$ cat config.mk
export PLATFORM = ihp-sg13g2
export DESIGN_NAME = cpu_control_fsm
export DESIGN_NICKNAME = d
export VERILOG_FILES = /design/src/rtl/cpu_control_fsm.sv
export SDC_FILE = /design/constraint.sdc
export NUM_CORES = 1
export LEC_CHECK = 0
export BUFFER_PORTS_ARGS = -buffer_cell sg13g2_buf_2
export CORE_UTILIZATION = 54
export CTS_BUF_LIST = sg13g2_buf_4
export CTS_CLUSTER_SIZE = 8
export DETAILED_ROUTE_END_ITERATION = 6
export PLACE_DENSITY_LB_ADDON = 0.25
export SLEW_MARGIN = 20
export SYNTH_ARGS = -nofsm -noshare
export SYNTH_HDL_FRONTEND = slang
export SYNTH_SLANG_ARGS = --single-unit
$ cat constraint.sdc
create_clock -name clk -period 1.37 [get_ports clk]
set_input_delay 0.0685 -clock clk [delete_from_list [all_inputs] [get_ports clk]]
set_output_delay 0.0685 -clock clk [all_outputs]
set_load 0.01 [all_outputs]
$ cat src/rtl/cpu_control_fsm.sv
// Multi-cycle CPU control sequencer: fetch, decode, execute, memory, writeback.
// Strobes are decoded from the registered state and current inputs; retired instructions are counted.
module cpu_control_fsm (
  input  logic        clk,
  input  logic        reset,
  input  logic        imem_ack,
  input  logic        dmem_ack,
  input  logic [10:0] ALUCtl_code,
  input  logic        execute_flag,
  input  logic        cpsr_enable,
  output logic        imem_req,
  output logic        ir_load,
  output logic        decode_enable,
  output logic        dmem_req,
  output logic        dmem_we,
  output logic        mem_data_load,
  output logic        rf_write,
  output logic [1:0]  rf_wsel,
  output logic        cpsr_write,
  output logic        pc_write,
  output logic        pc_src,
  output logic        retire,
  output logic        squash,
  output logic        illegal,
  output logic [2:0]  state,
  output logic [15:0] retire_count
);

  typedef enum logic [2:0] {
    FETCH     = 3'd0,
    DECODE    = 3'd1,
    EXECUTE   = 3'd2,
    MEMORY    = 3'd3,
    WRITEBACK = 3'd4
  } state_e;

  localparam logic [10:0] OP_B   = 11'd31;
  localparam logic [10:0] OP_BL  = 11'd32;
  localparam logic [10:0] OP_LDR = 11'd41;
  localparam logic [10:0] OP_STR = 11'd42;

  localparam logic [1:0] WSEL_ALU  = 2'b00;
  localparam logic [1:0] WSEL_MEM  = 2'b01;
  localparam logic [1:0] WSEL_LINK = 2'b10;

  state_e      state_q, state_d;
  logic [10:0] op_q, op_d;
  logic [15:0] retire_count_q, retire_count_d;

  logic op_dp, op_nowb, op_b, op_bl, op_ldr, op_str;

  assign op_dp   = (op_q <= 11'd13);
  assign op_nowb = (op_q == 11'd8) || (op_q == 11'd9) || (op_q == 11'd10) || (op_q == 11'd13);
  assign op_b    = (op_q == OP_B);
  assign op_bl   = (op_q == OP_BL);
  assign op_ldr  = (op_q == OP_LDR);
  assign op_str  = (op_q == OP_STR);

  assign state        = state_q;
  assign retire_count = retire_count_q;

  always_comb begin
    state_d        = state_q;
    op_d           = op_q;
    retire_count_d = retire_count_q;
    imem_req       = 1'b0;
    ir_load        = 1'b0;
    decode_enable  = 1'b0;
    dmem_req       = 1'b0;
    dmem_we        = 1'b0;
    mem_data_load  = 1'b0;
    rf_write       = 1'b0;
    rf_wsel        = WSEL_ALU;
    cpsr_write     = 1'b0;
    pc_write       = 1'b0;
    pc_src         = 1'b0;
    retire         = 1'b0;
    squash         = 1'b0;
    illegal        = 1'b0;

    case (state_q)
      // FETCH is the reset state, so its strobes are masked while reset is held
      FETCH: begin
        imem_req = ~reset;
        if (imem_ack && !reset) begin
          ir_load = 1'b1;
          state_d = DECODE;
        end
      end

      DECODE: begin
        decode_enable = 1'b1;
        op_d          = ALUCtl_code;
        state_d       = EXECUTE;
      end

      EXECUTE: begin
        decode_enable = 1'b1;
        state_d       = FETCH;
        if (!execute_flag) begin
          pc_write = 1'b1;
          squash   = 1'b1;
        end else if (op_dp) begin
          cpsr_write = cpsr_enable;
          state_d    = WRITEBACK;
        end else if (op_b || op_bl) begin
          pc_write = 1'b1;
          pc_src   = 1'b1;
          retire   = 1'b1;
          if (op_bl) begin
            rf_write = 1'b1;
            rf_wsel  = WSEL_LINK;
          end
        end else if (op_ldr || op_str) begin
          state_d = MEMORY;
        end else begin
          illegal  = 1'b1;
          pc_write = 1'b1;
        end
      end

      MEMORY: begin
        decode_enable = 1'b1;
        dmem_req      = 1'b1;
        dmem_we       = op_str;
        if (dmem_ack) begin
          if (op_str) begin
            pc_write = 1'b1;
            retire   = 1'b1;
            state_d  = FETCH;
          end else begin
            mem_data_load = 1'b1;
            state_d       = WRITEBACK;
          end
        end
      end

      WRITEBACK: begin
        decode_enable = 1'b1;
        rf_write      = ~op_nowb;
        rf_wsel       = op_ldr ? WSEL_MEM : WSEL_ALU;
        pc_write      = 1'b1;
        retire        = 1'b1;
        state_d       = FETCH;
      end

      default: state_d = FETCH;
    endcase

    if (retire) begin
      retire_count_d = retire_count_q + 16'd1;
    end
  end

  always_ff @(posedge clk or posedge reset) begin
    if (reset) begin
      state_q        <= FETCH;
      op_q           <= 11'd0;
      retire_count_q <= 16'd0;
    end else begin
      state_q        <= state_d;
      op_q           <= op_d;
      retire_count_q <= retire_count_d;
    end
  end

endmodule
# ---- Word-level counts from Yosys, hierarchy flattened
# Cells that the tools add are included.
dict set report word_totals {
  word_cells 80
  ram_bits 0
  memories 0
  latch_bits 0
  romBits 0
  out_inout_bits 34
  reg_bits 30
}
dict set report op_classes {
  addsub 1
  n_lt_le_gt_ge 1
  bitwise 2
  reduce_logical 10
  muxes 49
  n_mul 0
  shifts 0
  n_div 0
  n_eq_ne 14
}
# operator n
set ops {}
lappend ops {{== test 11 x 4 -> 1 bit, second input constant} 4}
lappend ops {{== test 11 x 6 -> 1 bit, second input constant} 3}
lappend ops {{2-to-1 mux 1 bit} 33}
lappend ops {{adder 16 x 1 -> 16 bit, second input constant} 1}
lappend ops {{2-to-1 mux 3 bit} 5}
lappend ops {{2-to-1 mux 2 bit} 6}
lappend ops {{case mux 3 bit (4 select lines)} 1}
lappend ops {{== test 11 x 5 -> 1 bit, second input constant} 1}
lappend ops {{less-or-equal comparator 11 x 4 -> 1 bit, second input constant} 1}
lappend ops {{== test 3 x 2 -> 1 bit, second input constant} 2}
lappend ops {{case mux 1 bit (3 select lines)} 2}
lappend ops {{logical OR 1 bit} 5}
lappend ops {{inequality test 2 bit, second input constant} 2}
lappend ops {{case mux 2 bit (2 select lines)} 1}
lappend ops {{OR reduction 4 bit} 1}
lappend ops {{== test 3 x 1 -> 1 bit, second input constant} 1}
lappend ops {{== test 3 bit, second input constant} 1}
lappend ops {{zero test 3 bit} 1}
lappend ops {{NOT 1 bit} 2}
lappend ops {{case mux 1 bit (2 select lines)} 1}
lappend ops {{AND reduction 2 bit} 1}
lappend ops {{logical AND 1 bit} 1}
lappend ops {{zero test 1 bit} 1}

# ---- Depth between registers and ports, before layout
# Gate-level depths: netlist of the first run.
dict set report depth {
  depth_word 7
  depth_mapped 8
  ltp_nobuf 5
}

# ---- Worst setup path before layout of the first run
# No wires, ideal clock.
dict set report synth_timing {
  path_type {register to register}
  from {reg op_q[4]}
  to {reg retire_count_q[1] (netlist: retire_count[1])}
  n_path_buf 2
  period_less_slack_ns 1.172
  arrival_time_ns 1.048
  stages_incl_launch_ff 8
  path_slack_ns 0.198
  required_time_ns 1.246
  cell_sequence {dfrbpq_1 > nor4_2 > nand3_1 > o21ai_1 > buf_4 > buf_16 > o21ai_1 > xnor2_1}
}
dict set report synth_between {
  elab_chain_cells 6
  word_cells_on_any_way 11
  cone_classes {order compare: 1; eq/ne: 3; mux: 6; reduce/logical: 1}
}
# element line
set synth_rtl {}
lappend synth_rtl {{start: declaration} 47} ;# logic [10:0] op_q, op_d;
lappend synth_rtl {{start signal: assignment} 162} ;# op_q <= op_d;
lappend synth_rtl {{branches (longest 5 deep; another with less-or-equal comparator 11 x 4 -> 1 bit)} n/a}
lappend synth_rtl {{case mux 1 bit (3 select lines) *} 81} ;# case (state_q)
lappend synth_rtl {{end signal: assignment} 163} ;# retire_count_q <= retire_count_d;
lappend synth_rtl {{end: declaration} 48} ;# logic [15:0] retire_count_q, retire_count_d;
# Every way passes the cells marked *.
# A chain may end at the register's enable or synchronous reset.

# ---- Worst setup path after layout of the first run
dict set report layout_timing {
  from {reg op_q[4]}
  to {reg retire_count_q[12] (netlist: retire_count[12])}
}
# Same word-level chain as after synthesis.

==> results of run 1 <==
## timing repair
| item | in CTS | in global routing |
|---|---|---|
| endpoints found under the setup margin | 1 | 21 |
| pin swaps | 1 | 6 |
| gates resized for setup | 1 | 11 |
| cloned | 0 | 0 |
| setup buffers | 1 | 4 |
## cell type report
| cell class | instances | area, um^2 | area share |
|---|---|---|---|
| inverter | 7 | 38.1 | 0.0104 |
| clock buffer | 9 | 131 | 0.0356 |
| timing repair buffer | 73 | 637 | 0.174 |
| multi-input combinational | 122 | 1370 | 0.374 |
| clock inverter | 2 | 10.9 | 0.00297 |
| sequential | 30 | 1480 | 0.404 |
## final timing paths
kind	end	cells after the start
max	retire_count[12]	6
min reg2reg	retire_count[15]	1
min in group asynchronous	state[0]	3
min	op_q[0]	2
max in group asynchronous	retire_count[5]	4
max reg2reg	retire_count[12]	6
## registers in the layout, indices dropped and copies added (netlist names)
signal / cells
retire_count: 16
op_q: 11
state: 3
## cell usage in the layout (no fill, tap or decap)
| cell | count |
|---|---|
| nand3b_1 | 3 |
| nand3_1 | 4 |
| nand4_1 | 2 |
| nand2_1 | 9 |
| buf_4 | 10 |
| and2_1 | 10 |
| or3_1 | 2 |
| a21oi_1 | 1 |
| o21ai_1 | 23 |
| xor2_1 | 1 |
| or2_1 | 1 |
| dfrbpq_1 | 24 |
| nor3_1 | 4 |
| a21oi_2 | 2 |
| nand2b_1 | 2 |
| xnor2_1 | 16 |
| nor2b_2 | 1 |
| dfrbpq_2 | 6 |
| nor4_1 | 2 |
| mux2_2 | 1 |
| nor4_2 | 1 |
| a22oi_1 | 1 |
| nor2_1 | 13 |
| nor2b_1 | 2 |
| and4_1 | 2 |
| and4_2 | 1 |
| mux2_1 | 10 |
| and3_1 | 6 |
| inv_1 | 9 |
| nor3_2 | 2 |
| buf_1 | 17 |
| buf_2 | 55 |
## layer usage
metal,track usage,part of all wire
Metal4,0,0.034
Metal3,0.0980,0.39
Metal2,0.198,0.57
Metal5,0,0
## worst register-to-register path: cells and delay by family, from the launching register on
family,cells,stage delay (ns)
buf+inv,1,0.18
compound gates,2,0.26
xor+xnor,1,0.11
flops,1,0.20
simple gates,2,0.42
## cell families (layout without fill, tap and decap cells)
| family | count (synthesis) | after routing | synth area share |
|---|---|---|---|
| and+or+nand+nor | 67 | 67 | 0.220 |
| muxes | 11 | 11 | 0.0679 |
| xor gates and xnor gates | 17 | 17 | 0.0832 |
| DFF | 30 | 30 | 0.495 |
| buffers and inverters | 12 | 91 | 0.0483 |
| AOI/OAI and AO/OA | 27 | 27 | 0.0850 |
## power by group
group	switching [W]	internal, W
logic	0.000154	0.000197
clock network	0.000205	0.000244
registers	0.000124	0.00140
total	0.000483	0.00184
## stage by stage
stage	setup TNS, ns	instances	hold slack (ns)	setup slack (ns)
2_1_floorplan	0	164	0.180	0.198
3_3_place_gp	0	227	0.258	0.102
3_5_place_dp	0	227	0.260	0.0158
6_report	0	243	0.0421	0.0745
4_1_cts	0	239	0.0368	0.0221
5_1_grt	-0.0115	243	0.0250	-0.0115
==> results.md, run 1 <==
* DRT Wirelength at 5930 um
* Starting Density at 0.562
* WS Path Type: reg -> reg
* Leakage at 124 nW
* Hold Crit Start: ALUCtl_code[0]
* Post-Syn Area at 2970 um^2
* Layout Skew at 0.00858 ns
* Status: complete, no violations
* Die Width at 109 um
* Ports at 51
* Metal4 Wirelength at 202 um
* Most frequent cell after synthesis: dfrbpq_1
* Root Buffer: buf_4
* Total Power at 0.00232 W
* CTS Sinks at 30
* Seq/Total Area, Yosys at 0.495
* Worst-Skew Late Latency at 0.22 ns
* Post-CTS Hold Buffers at 0
* Max-slew violations at 0
* Placed cell areas at 3450 um^2
* Worst path bufs/invs at 1
* Slew Limit Headroom at 0.909
* Synth top area cells: dfrbpq_1 50%, xnor2_1 7.8%, o21ai_1 7.0%
* Largest net degree at the start of global routing at 9
* Critical Path RT at 1.46 ns
* First-pass GRT wire length at 9350 um
* Hold Vio Cnt, Final at 0
* N_taps at 0
* Max FO, Critical Path at 7
* Hold Crit Class: in -> reg
* Finish-stage setup viols at 0
* Fin area at 3670 um^2
* Routed WL per cell at 24.4 um
* Metal2 WL at 3390 um
* Worst path slowest cell: nand4_1
* DP Wirelength at 4780 um
* Iteration-0 DRC Markers at 71
* Fin crit share at 0.946
* Antenna violations before repair at 0
* Worst-margin pin slew at 0.228 ns
* Pwr Density at 634 nW/um^2
* Post-DR vias/cell at 5.95
* R2r setup slk at 0.07 ns
* GPL Wtd Cong at 0.504
* Avg Cell Area, Syn at 18.1 um^2
* Fin crit period at 1.30 ns
* Fmax at 772 MHz
* Peak VDD IR at 6460 uV
* Crit-path leading delay family: simple AND/OR/NAND/NOR gates
* Critical path data arrival time at 1.38 ns
* Tot GR Track Use at 0.0706
* Synth area leader: dfrbpq_1
* Max-fanout violation count at 0
* Via count at 1,445
* Syn Inst Count at 164
* Clock transition at path regs at 0.04 ns
* Crit path launch: op_q[4]
* Critical Path Source Type: flop
* PortBufs at 50
* Row cnt at 19
* Wire length on Metal3 at 2340 um
* Worst r2r src: op_q[4]
* Diode count at 0
* Synth top cells by count: 30 x dfrbpq_1, 23 x o21ai_1, 16 x xnor2_1
* Router iterations before antenna repair at 4
* Maxcap violations at 0
* Core ar. at 5270 um^2
* Worst-path cell chain: nor4_2 > nand4_1 > a21oi_2 > buf_1 > o21ai_1 > xnor2_1
* H-tree depth at 3
* Synthesized flop and latch total at 30
* Net Count, Synth at 181
* ANT nets after route at 0
* CTS tree: built
* Post-synth top flop: dfrbpq_1
* Clock buffer depth at 2
* Crit path capture type: flop
* Finished Core Util at 0.695
* DRC at 0
* Unique masters post-synth at 31
* Number of global-route vias before repair at 1,411
* Area grow syn2layout at 23.6%
* Worst path max stage delay at 0.23 ns
* Top-area cell type share of the netlist area at 0.495
* Ys Warns at 1
* Remaining Overflow, GRT at 0
* Die span in y at 109 um
* Fin nets at 260
* Die area at 11,900 um^2
* # fillers at 250
* Share of layout cells above drive strength 1 at 0.325
* CTS buffer count at 9
Note: power is estimated with default switching activity, not from simulation.
==> run 2, diff against run 1 <==
Settings changed: BUFFER_PORTS_ARGS -buffer_cell sg13g2_buf_2 to -buffer_cell sg13g2_buf_4.
==> run 2 against run 1 <==
  * Via count increased by 3.8%
  * Clock skew increased by 0.0016 ns
  * Sequential share of layout area decreased by 3.2 points
  * Setup slack got worse by 0.055 ns
  * Count of clock-buffer cells in the layout unchanged
  * Combinational power increased by 13%
  * Wire length increased by 4.7%
  * Cell area increased by 8.2%
==> results.md, run 2 (same netlist as run 1, synthesis figures left out) <==
* CTS Sinks at 30 (unchanged)
* Hold Path Depth at 2 (unchanged)
* PortBufs at 50 (unchanged)
* DRT Wirelength at 6210 um (+4.7%)
* Worst-Skew Late Latency at 0.22 ns (about the same)
* Layout Skew at 0.0102 ns (+0.00159 ns)
* Largest net degree at the start of global routing at 9 (unchanged)
* Max reg flops at 16 (unchanged)
* Fin crit period at 1.35 ns (+0.0550 ns)
* Area grow syn2layout at 33.8%
* Slew Limit Headroom at 0.896 (-0.0128)
* First-pass GRT wire length at 9730 um (+4.2%)
* Core ar. at 5270 um^2 (unchanged)
* Peak VDD IR at 5300 uV (-18%)
* Tot GR Track Use at 0.0749 (+0.00429)
* Clock transition at path regs at 0.04 ns (about the same)
* Remaining Overflow, GRT at 0 (unchanged)
* Row cnt at 19 (unchanged)
* Clock buffer depth at 2 (unchanged)
* Highest-count cells in the layout ignoring fill and taps: 59 x buf_4, 26 x dfrbpq_1, 23 x o21ai_1
* Starting Density at 0.562 (unchanged)
* Fin crit share at 0.986 (+0.0401)
* Die span in y at 109 um (unchanged)
* Status: complete, no violations
* CTS buffer count at 9 (unchanged)
* Antenna violations before repair at 0 (unchanged)
* Worst-margin pin slew at 0.260 ns (+0.0320 ns)
* Critical Path Source Type: flop
* Diode count at 0 (unchanged)
* Via count at 1,500 (+3.8%)
* Max FO, Critical Path at 5 (-2)
* Die area at 11,900 um^2 (unchanged)
* Finish-stage setup viols at 0 (unchanged)
* Leakage at 114 nW (-8.2%)
* ANT nets after route at 0 (unchanged)
* Hold Crit Class: in -> reg
* Fin nets at 263 (+1.2%)
* Ports at 51 (unchanged)
* Total Power at 0.00236 W (+1.8%)
* Max-fanout violation count at 0 (unchanged)
* Root Buffer: buf_4
* Crit path capture type: output pin
* CTS tree: built
* Hold Vio Cnt, Final at 0 (unchanged)
* Pwr Density at 596 nW/um^2 (-5.9%)
* Critical path data arrival time at 1.28 ns (-0.10 ns)
* Max-slew violations at 0 (unchanged)
* Fmax at 740 MHz (-4.1%)
* Critical Path RT at 1.30 ns (-0.16 ns)
* Routed WL per cell at 25.3 um (+3.4%)
* Number of global-route vias before repair at 1,452 (+2.9%)
* Reg2reg path depth at 8 (+2)
* DRC at 0 (unchanged)
* Router iterations before antenna repair at 4 (unchanged)
* Post-DR vias/cell at 6.10 (+2.5%)
* WS Path Type: reg -> out
* N_taps at 0 (unchanged)
* Fin area at 3970 um^2 (+8.2%)
* Share of layout cells above drive strength 1 at 0.321 (-0.00396)
* H-tree depth at 3 (unchanged)
* Iteration-0 DRC Markers at 101 (+42%)
* Die Width at 109 um (unchanged)
* DP Wirelength at 4880 um (+2.3%)
* Maxcap violations at 0 (unchanged)
* Placed cell areas at 3720 um^2 (+7.8%)
* Commonest non-fill, non-tap cell in the layout: buf_4
* GPL Wtd Cong at 0.504 (about the same)
[run 2: cell count changes in the layout (fill, tap and decap cells not counted), sizes merged]
cell  delta
buf      +3
[run 2: what timing repair did]
item	4_1_cts	5_1_grt
hold buffers	0	0
setup endpoints to repair	3	20
hold endpoints to repair	0	0
pin swaps	2	8
resized for setup	0	9
setup buffers	0	10
[run 2: critical path, stage by stage (launching register included)]
cell and delay (ns):
dfrbpq_1 0.20, nor4_2 0.17, buf_2 0.13, nand4_1 0.09, buf_2 0.12, a21oi_2 0.11
or2_1 0.13, buf_4 0.11
[run 2: final cells by class]
| cell class | count | area, um^2 |
|---|---|---|
| inverters | 7 | 38.1 |
| multi-input cells | 122 | 1370 |
| fillers | 227 | 1310 |
| clock inverters | 2 | 10.9 |
| clock buffers | 9 | 131 |
| flip-flops and latches | 30 | 1480 |
| repair buffers | 76 | 945 |
[run 2: power by group]
part | switching [W] | total (W) | internal [W]
clock | 0.000212 | 0.000456 | 0.000244
sequential | 0.000115 | 0.00151 | 0.00140
combinational | 0.000161 | 0.000397 | 0.000236
total | 0.000489 | 0.00236 | 0.00188
[run 2: routing by layer]
metal / track usage / wire [um]
Metal5: 0 / 0
Metal4: 0 / 330
Metal3: 0.0995 / 2430
Metal2: 0.216 / 3450
[run 2: worst paths after layout]
kind                               endpoint              from  slack [ns]
min reg2reg                retire_count[14]  retire_count[14]        0.30
max in group asynchronous   retire_count[6]             reset        0.87
min                                 op_q[3]    ALUCtl_code[3]        0.04
max reg2reg                retire_count[11]          op_q[10]        0.05
min in group asynchronous           op_q[3]             reset        0.20
max                                  retire          op_q[10]        0.02
[run 2: per-stage QoR]
step                setup slack [ns]  hold slack [ns]  instances   util  TNS [ns]
floorplan                      0.198            0.180        164      -         0
global placement              0.0868            0.264        225  0.706         0
detailed placement            0.0391            0.263        225  0.706         0
CTS                          -0.0292           0.0318        236  0.733   -0.0545
global route                 -0.0985           0.0172        246  0.752    -0.540
finish                        0.0195           0.0402        246  0.752         0
==> run 3, diff against run 2 <==
Settings changed: PLACE_DENSITY_LB_ADDON 0.25 to 0.15.
==> run 3 against run 2 <==
  * The run now ends with setup timing unresolved
  * Hold slack better by 0.0019 ns
  * Highest routed layer is now Metal5
  * Die area stayed put
  * Count of clock-buffer cells in the layout stayed put
  * Critical path type is now reg -> reg
  * Critical path depth is 1 higher
  * Cell area is 2.7% higher
  * Setup slack worse by 0.060 ns
==> results.md, run 3 (same netlist as run 1, synthesis figures left out) <==
* Status: complete, but fails checks
* Failing checks: setup timing
* N_taps at 0 (unchanged)
* Crit path launch: op_q[9]
* Finished Core Util at 0.772 (+0.0200)
* Post-CTS Hold Buffers at 0 (unchanged)
* Hold Crit Class: in -> reg
* Worst path slowest cell: dfrbpq_2
* Fin crit period at 1.41 ns (+0.0602 ns)
* Worst Setup Slack, final at -0.0407 ns (-0.0602 ns)
* Critical Path Source Type: flop
* Row cnt at 19 (unchanged)
* Critical Path RT at 1.46 ns (+0.16 ns)
* Layout Skew at 0.00703 ns (-0.00314 ns)
* DP Wirelength at 4810 um (-1.4%)
* Max-slew violations at 0 (unchanged)
* Placed cell areas at 3710 um^2 (-0.44%)
* Hold Vio Cnt, Final at 0 (unchanged)
* Diode count at 0 (unchanged)
* Clock transition at path regs at 0.04 ns (about the same)
* Area grow syn2layout at 37.3%
* Die span in y at 109 um (unchanged)
* Routed WL per cell at 25.4 um (+0.45%)
* Share of layout cells above drive strength 1 at 0.332 (+0.0109)
* CTS tree: built
* GPL Wtd Cong at 0.510 (+1.2%)
* Largest net degree at the start of global routing at 9 (unchanged)
* Highest-count cells in the layout ignoring fill and taps: 59 x buf_4, 28 x buf_1, 23 x o21ai_1
* Worst-path cell chain: nor4_2 > buf_2 > nand3_1 > o21ai_1 > buf_2 > buf_1 > o21ai_1 > xnor2_1
* Critical path data arrival time at 1.50 ns (+0.22 ns)
* CTS buffer count at 9 (unchanged)
* Iteration-0 DRC Markers at 113 (+12%)
* Tot GR Track Use at 0.0751 (+0.000172)
* Router iterations before antenna repair at 4 (unchanged)
* Clock buffer depth at 2 (unchanged)
* Leakage at 112 nW (-2.0%)
* Reg2reg end: retire_count[1]
* Max FO, Critical Path at 7 (+2)
* Via count at 1,505 (+0.33%)
* Die area at 11,900 um^2 (unchanged)
* Fmax at 709 MHz (-4.3%)
* Maxcap violations at 0 (unchanged)
* First-pass GRT wire length at 9790 um (+0.60%)
* Commonest non-fill, non-tap cell in the layout: buf_4
* Unrepaired setup endpoints after global routing: yes
* Worst path max stage delay at 0.20 ns (about the same)
* Number of global-route vias before repair at 1,486 (+2.3%)
* Fin crit share at 1.03 (+0.0439)
* Fin area at 4070 um^2 (+2.7%)
* CTS Sinks at 30 (unchanged)
* R2r setup slk at -0.04 ns (-0.09 ns)
* ANT nets after route at 0 (unchanged)
* Worst-margin pin slew at 0.250 ns (-0.0110 ns)
* Post-DR vias/cell at 5.88 (-3.6%)
* Core ar. at 5270 um^2 (unchanged)
* Max-fanout violation count at 0 (unchanged)
* Reg2reg path depth at 8 (unchanged)
* DRC at 0 (unchanged)
* Fin nets at 273 (+3.8%)
* Finish-stage setup viols at 5 (+5)
* DRT Wirelength at 6500 um (+4.5%)
* Crit path capture type: flop
* Slew Limit Headroom at 0.900 (+0.00437)
* Crit path capture: retire_count[1]
* # fillers at 209 (-7.9%)
* PortBufs at 50 (unchanged)
* Starting Density at 0.562 (unchanged)
* Peak VDD IR at 5240 uV (-1.3%)
* Pwr Density at 591 nW/um^2 (-0.81%)
* Root Buffer: buf_4
* Remaining Overflow, GRT at 0 (unchanged)
* Ports at 51 (unchanged)
* Die Width at 109 um (unchanged)
* Max reg flops at 16 (unchanged)
* WS Path Type: reg -> reg
* Worst-Skew Late Latency at 0.22 ns (about the same)
* H-tree depth at 3 (unchanged)
* Worst r2r src: op_q[9]
* Antenna violations before repair at 0 (unchanged)
[run 3: area by class of cell]
cell class	count	area [um^2]	area share
sequential	30	1480	0.364
clock inverter	2	10.9	0.00267
timing repair buffer	86	1030	0.253
inverter	7	38.1	0.00935
multi-input combinational	122	1380	0.339
clock buffer	9	131	0.0321
[run 3: how the worst min path moves through the flow]
| stage | cells after the start | endpoint | from | slack (ns) |
|---|---|---|---|---|
| 2_1_floorplan | 1 | squash | execute_flag | 0.18 |
| 3_3_place_gp | 2 | op_q[10] | ALUCtl_code[10] | 0.26 |
| 3_5_place_dp | 2 | op_q[7] | ALUCtl_code[7] | 0.26 |
| 4_1_cts | 2 | op_q[0] | ALUCtl_code[0] | 0.03 |
| 5_1_grt | 2 | op_q[0] | ALUCtl_code[0] | 0.02 |
| 6_report | 2 | op_q[0] | ALUCtl_code[0] | 0.04 |
[run 3: power breakdown]
part           internal [W]  total (W)  switching, W
Sequential          0.00140    0.00153      0.000124
Combinational      0.000251   0.000420      0.000169
Clock              0.000244   0.000459      0.000215
[run 3: metal layers]
| layer | GRT usage | part of all wire | vias up | routed length [um] |
|---|---|---|---|---|
| Metal5 | 0 | 0.0012 | - | 8 |
| Metal4 | 0.00281 | 0.065 | 3 | 425 |
| Metal2 | 0.212 | 0.56 | 657 | 3650 |
| Metal3 | 0.101 | 0.37 | 71 | 2410 |
| Metal1 | - | - | 774 | - |
[run 3: repair_timing]
action                     CTS  global route
setup buffers               10            12
gates resized for setup      8            13
setup endpoints to repair    2            15
pin swaps                    4             9
[run 3: metrics by stage]
step / power, W / std cells / setup slack, ns / TNS [ns] / hold WS [ns]
global placement: 0.00187 / 225 / 0.117 / 0 / 0.263
global route: 0.00252 / 256 / -0.119 / -1.09 / 0.0161
detailed placement: 0.00189 / 225 / 0.0388 / 0 / 0.263
CTS: 0.00238 / 246 / 0.000343 / 0 / 0.0307
finish: 0.00241 / 256 / -0.0407 / -0.0551 / 0.0420
floorplan: 0.00171 / 164 / 0.198 / 0 / 0.180
[run 3: critical path, delay by kind of cell, from the launching register on]
family	cells	cell delay, ns
AO/OA/AOI/OAI	2	0.29
XOR/XNOR	1	0.11
buffers and inverters	3	0.41
flip-flops	1	0.20
AND/OR/NAND/NOR	2	0.28
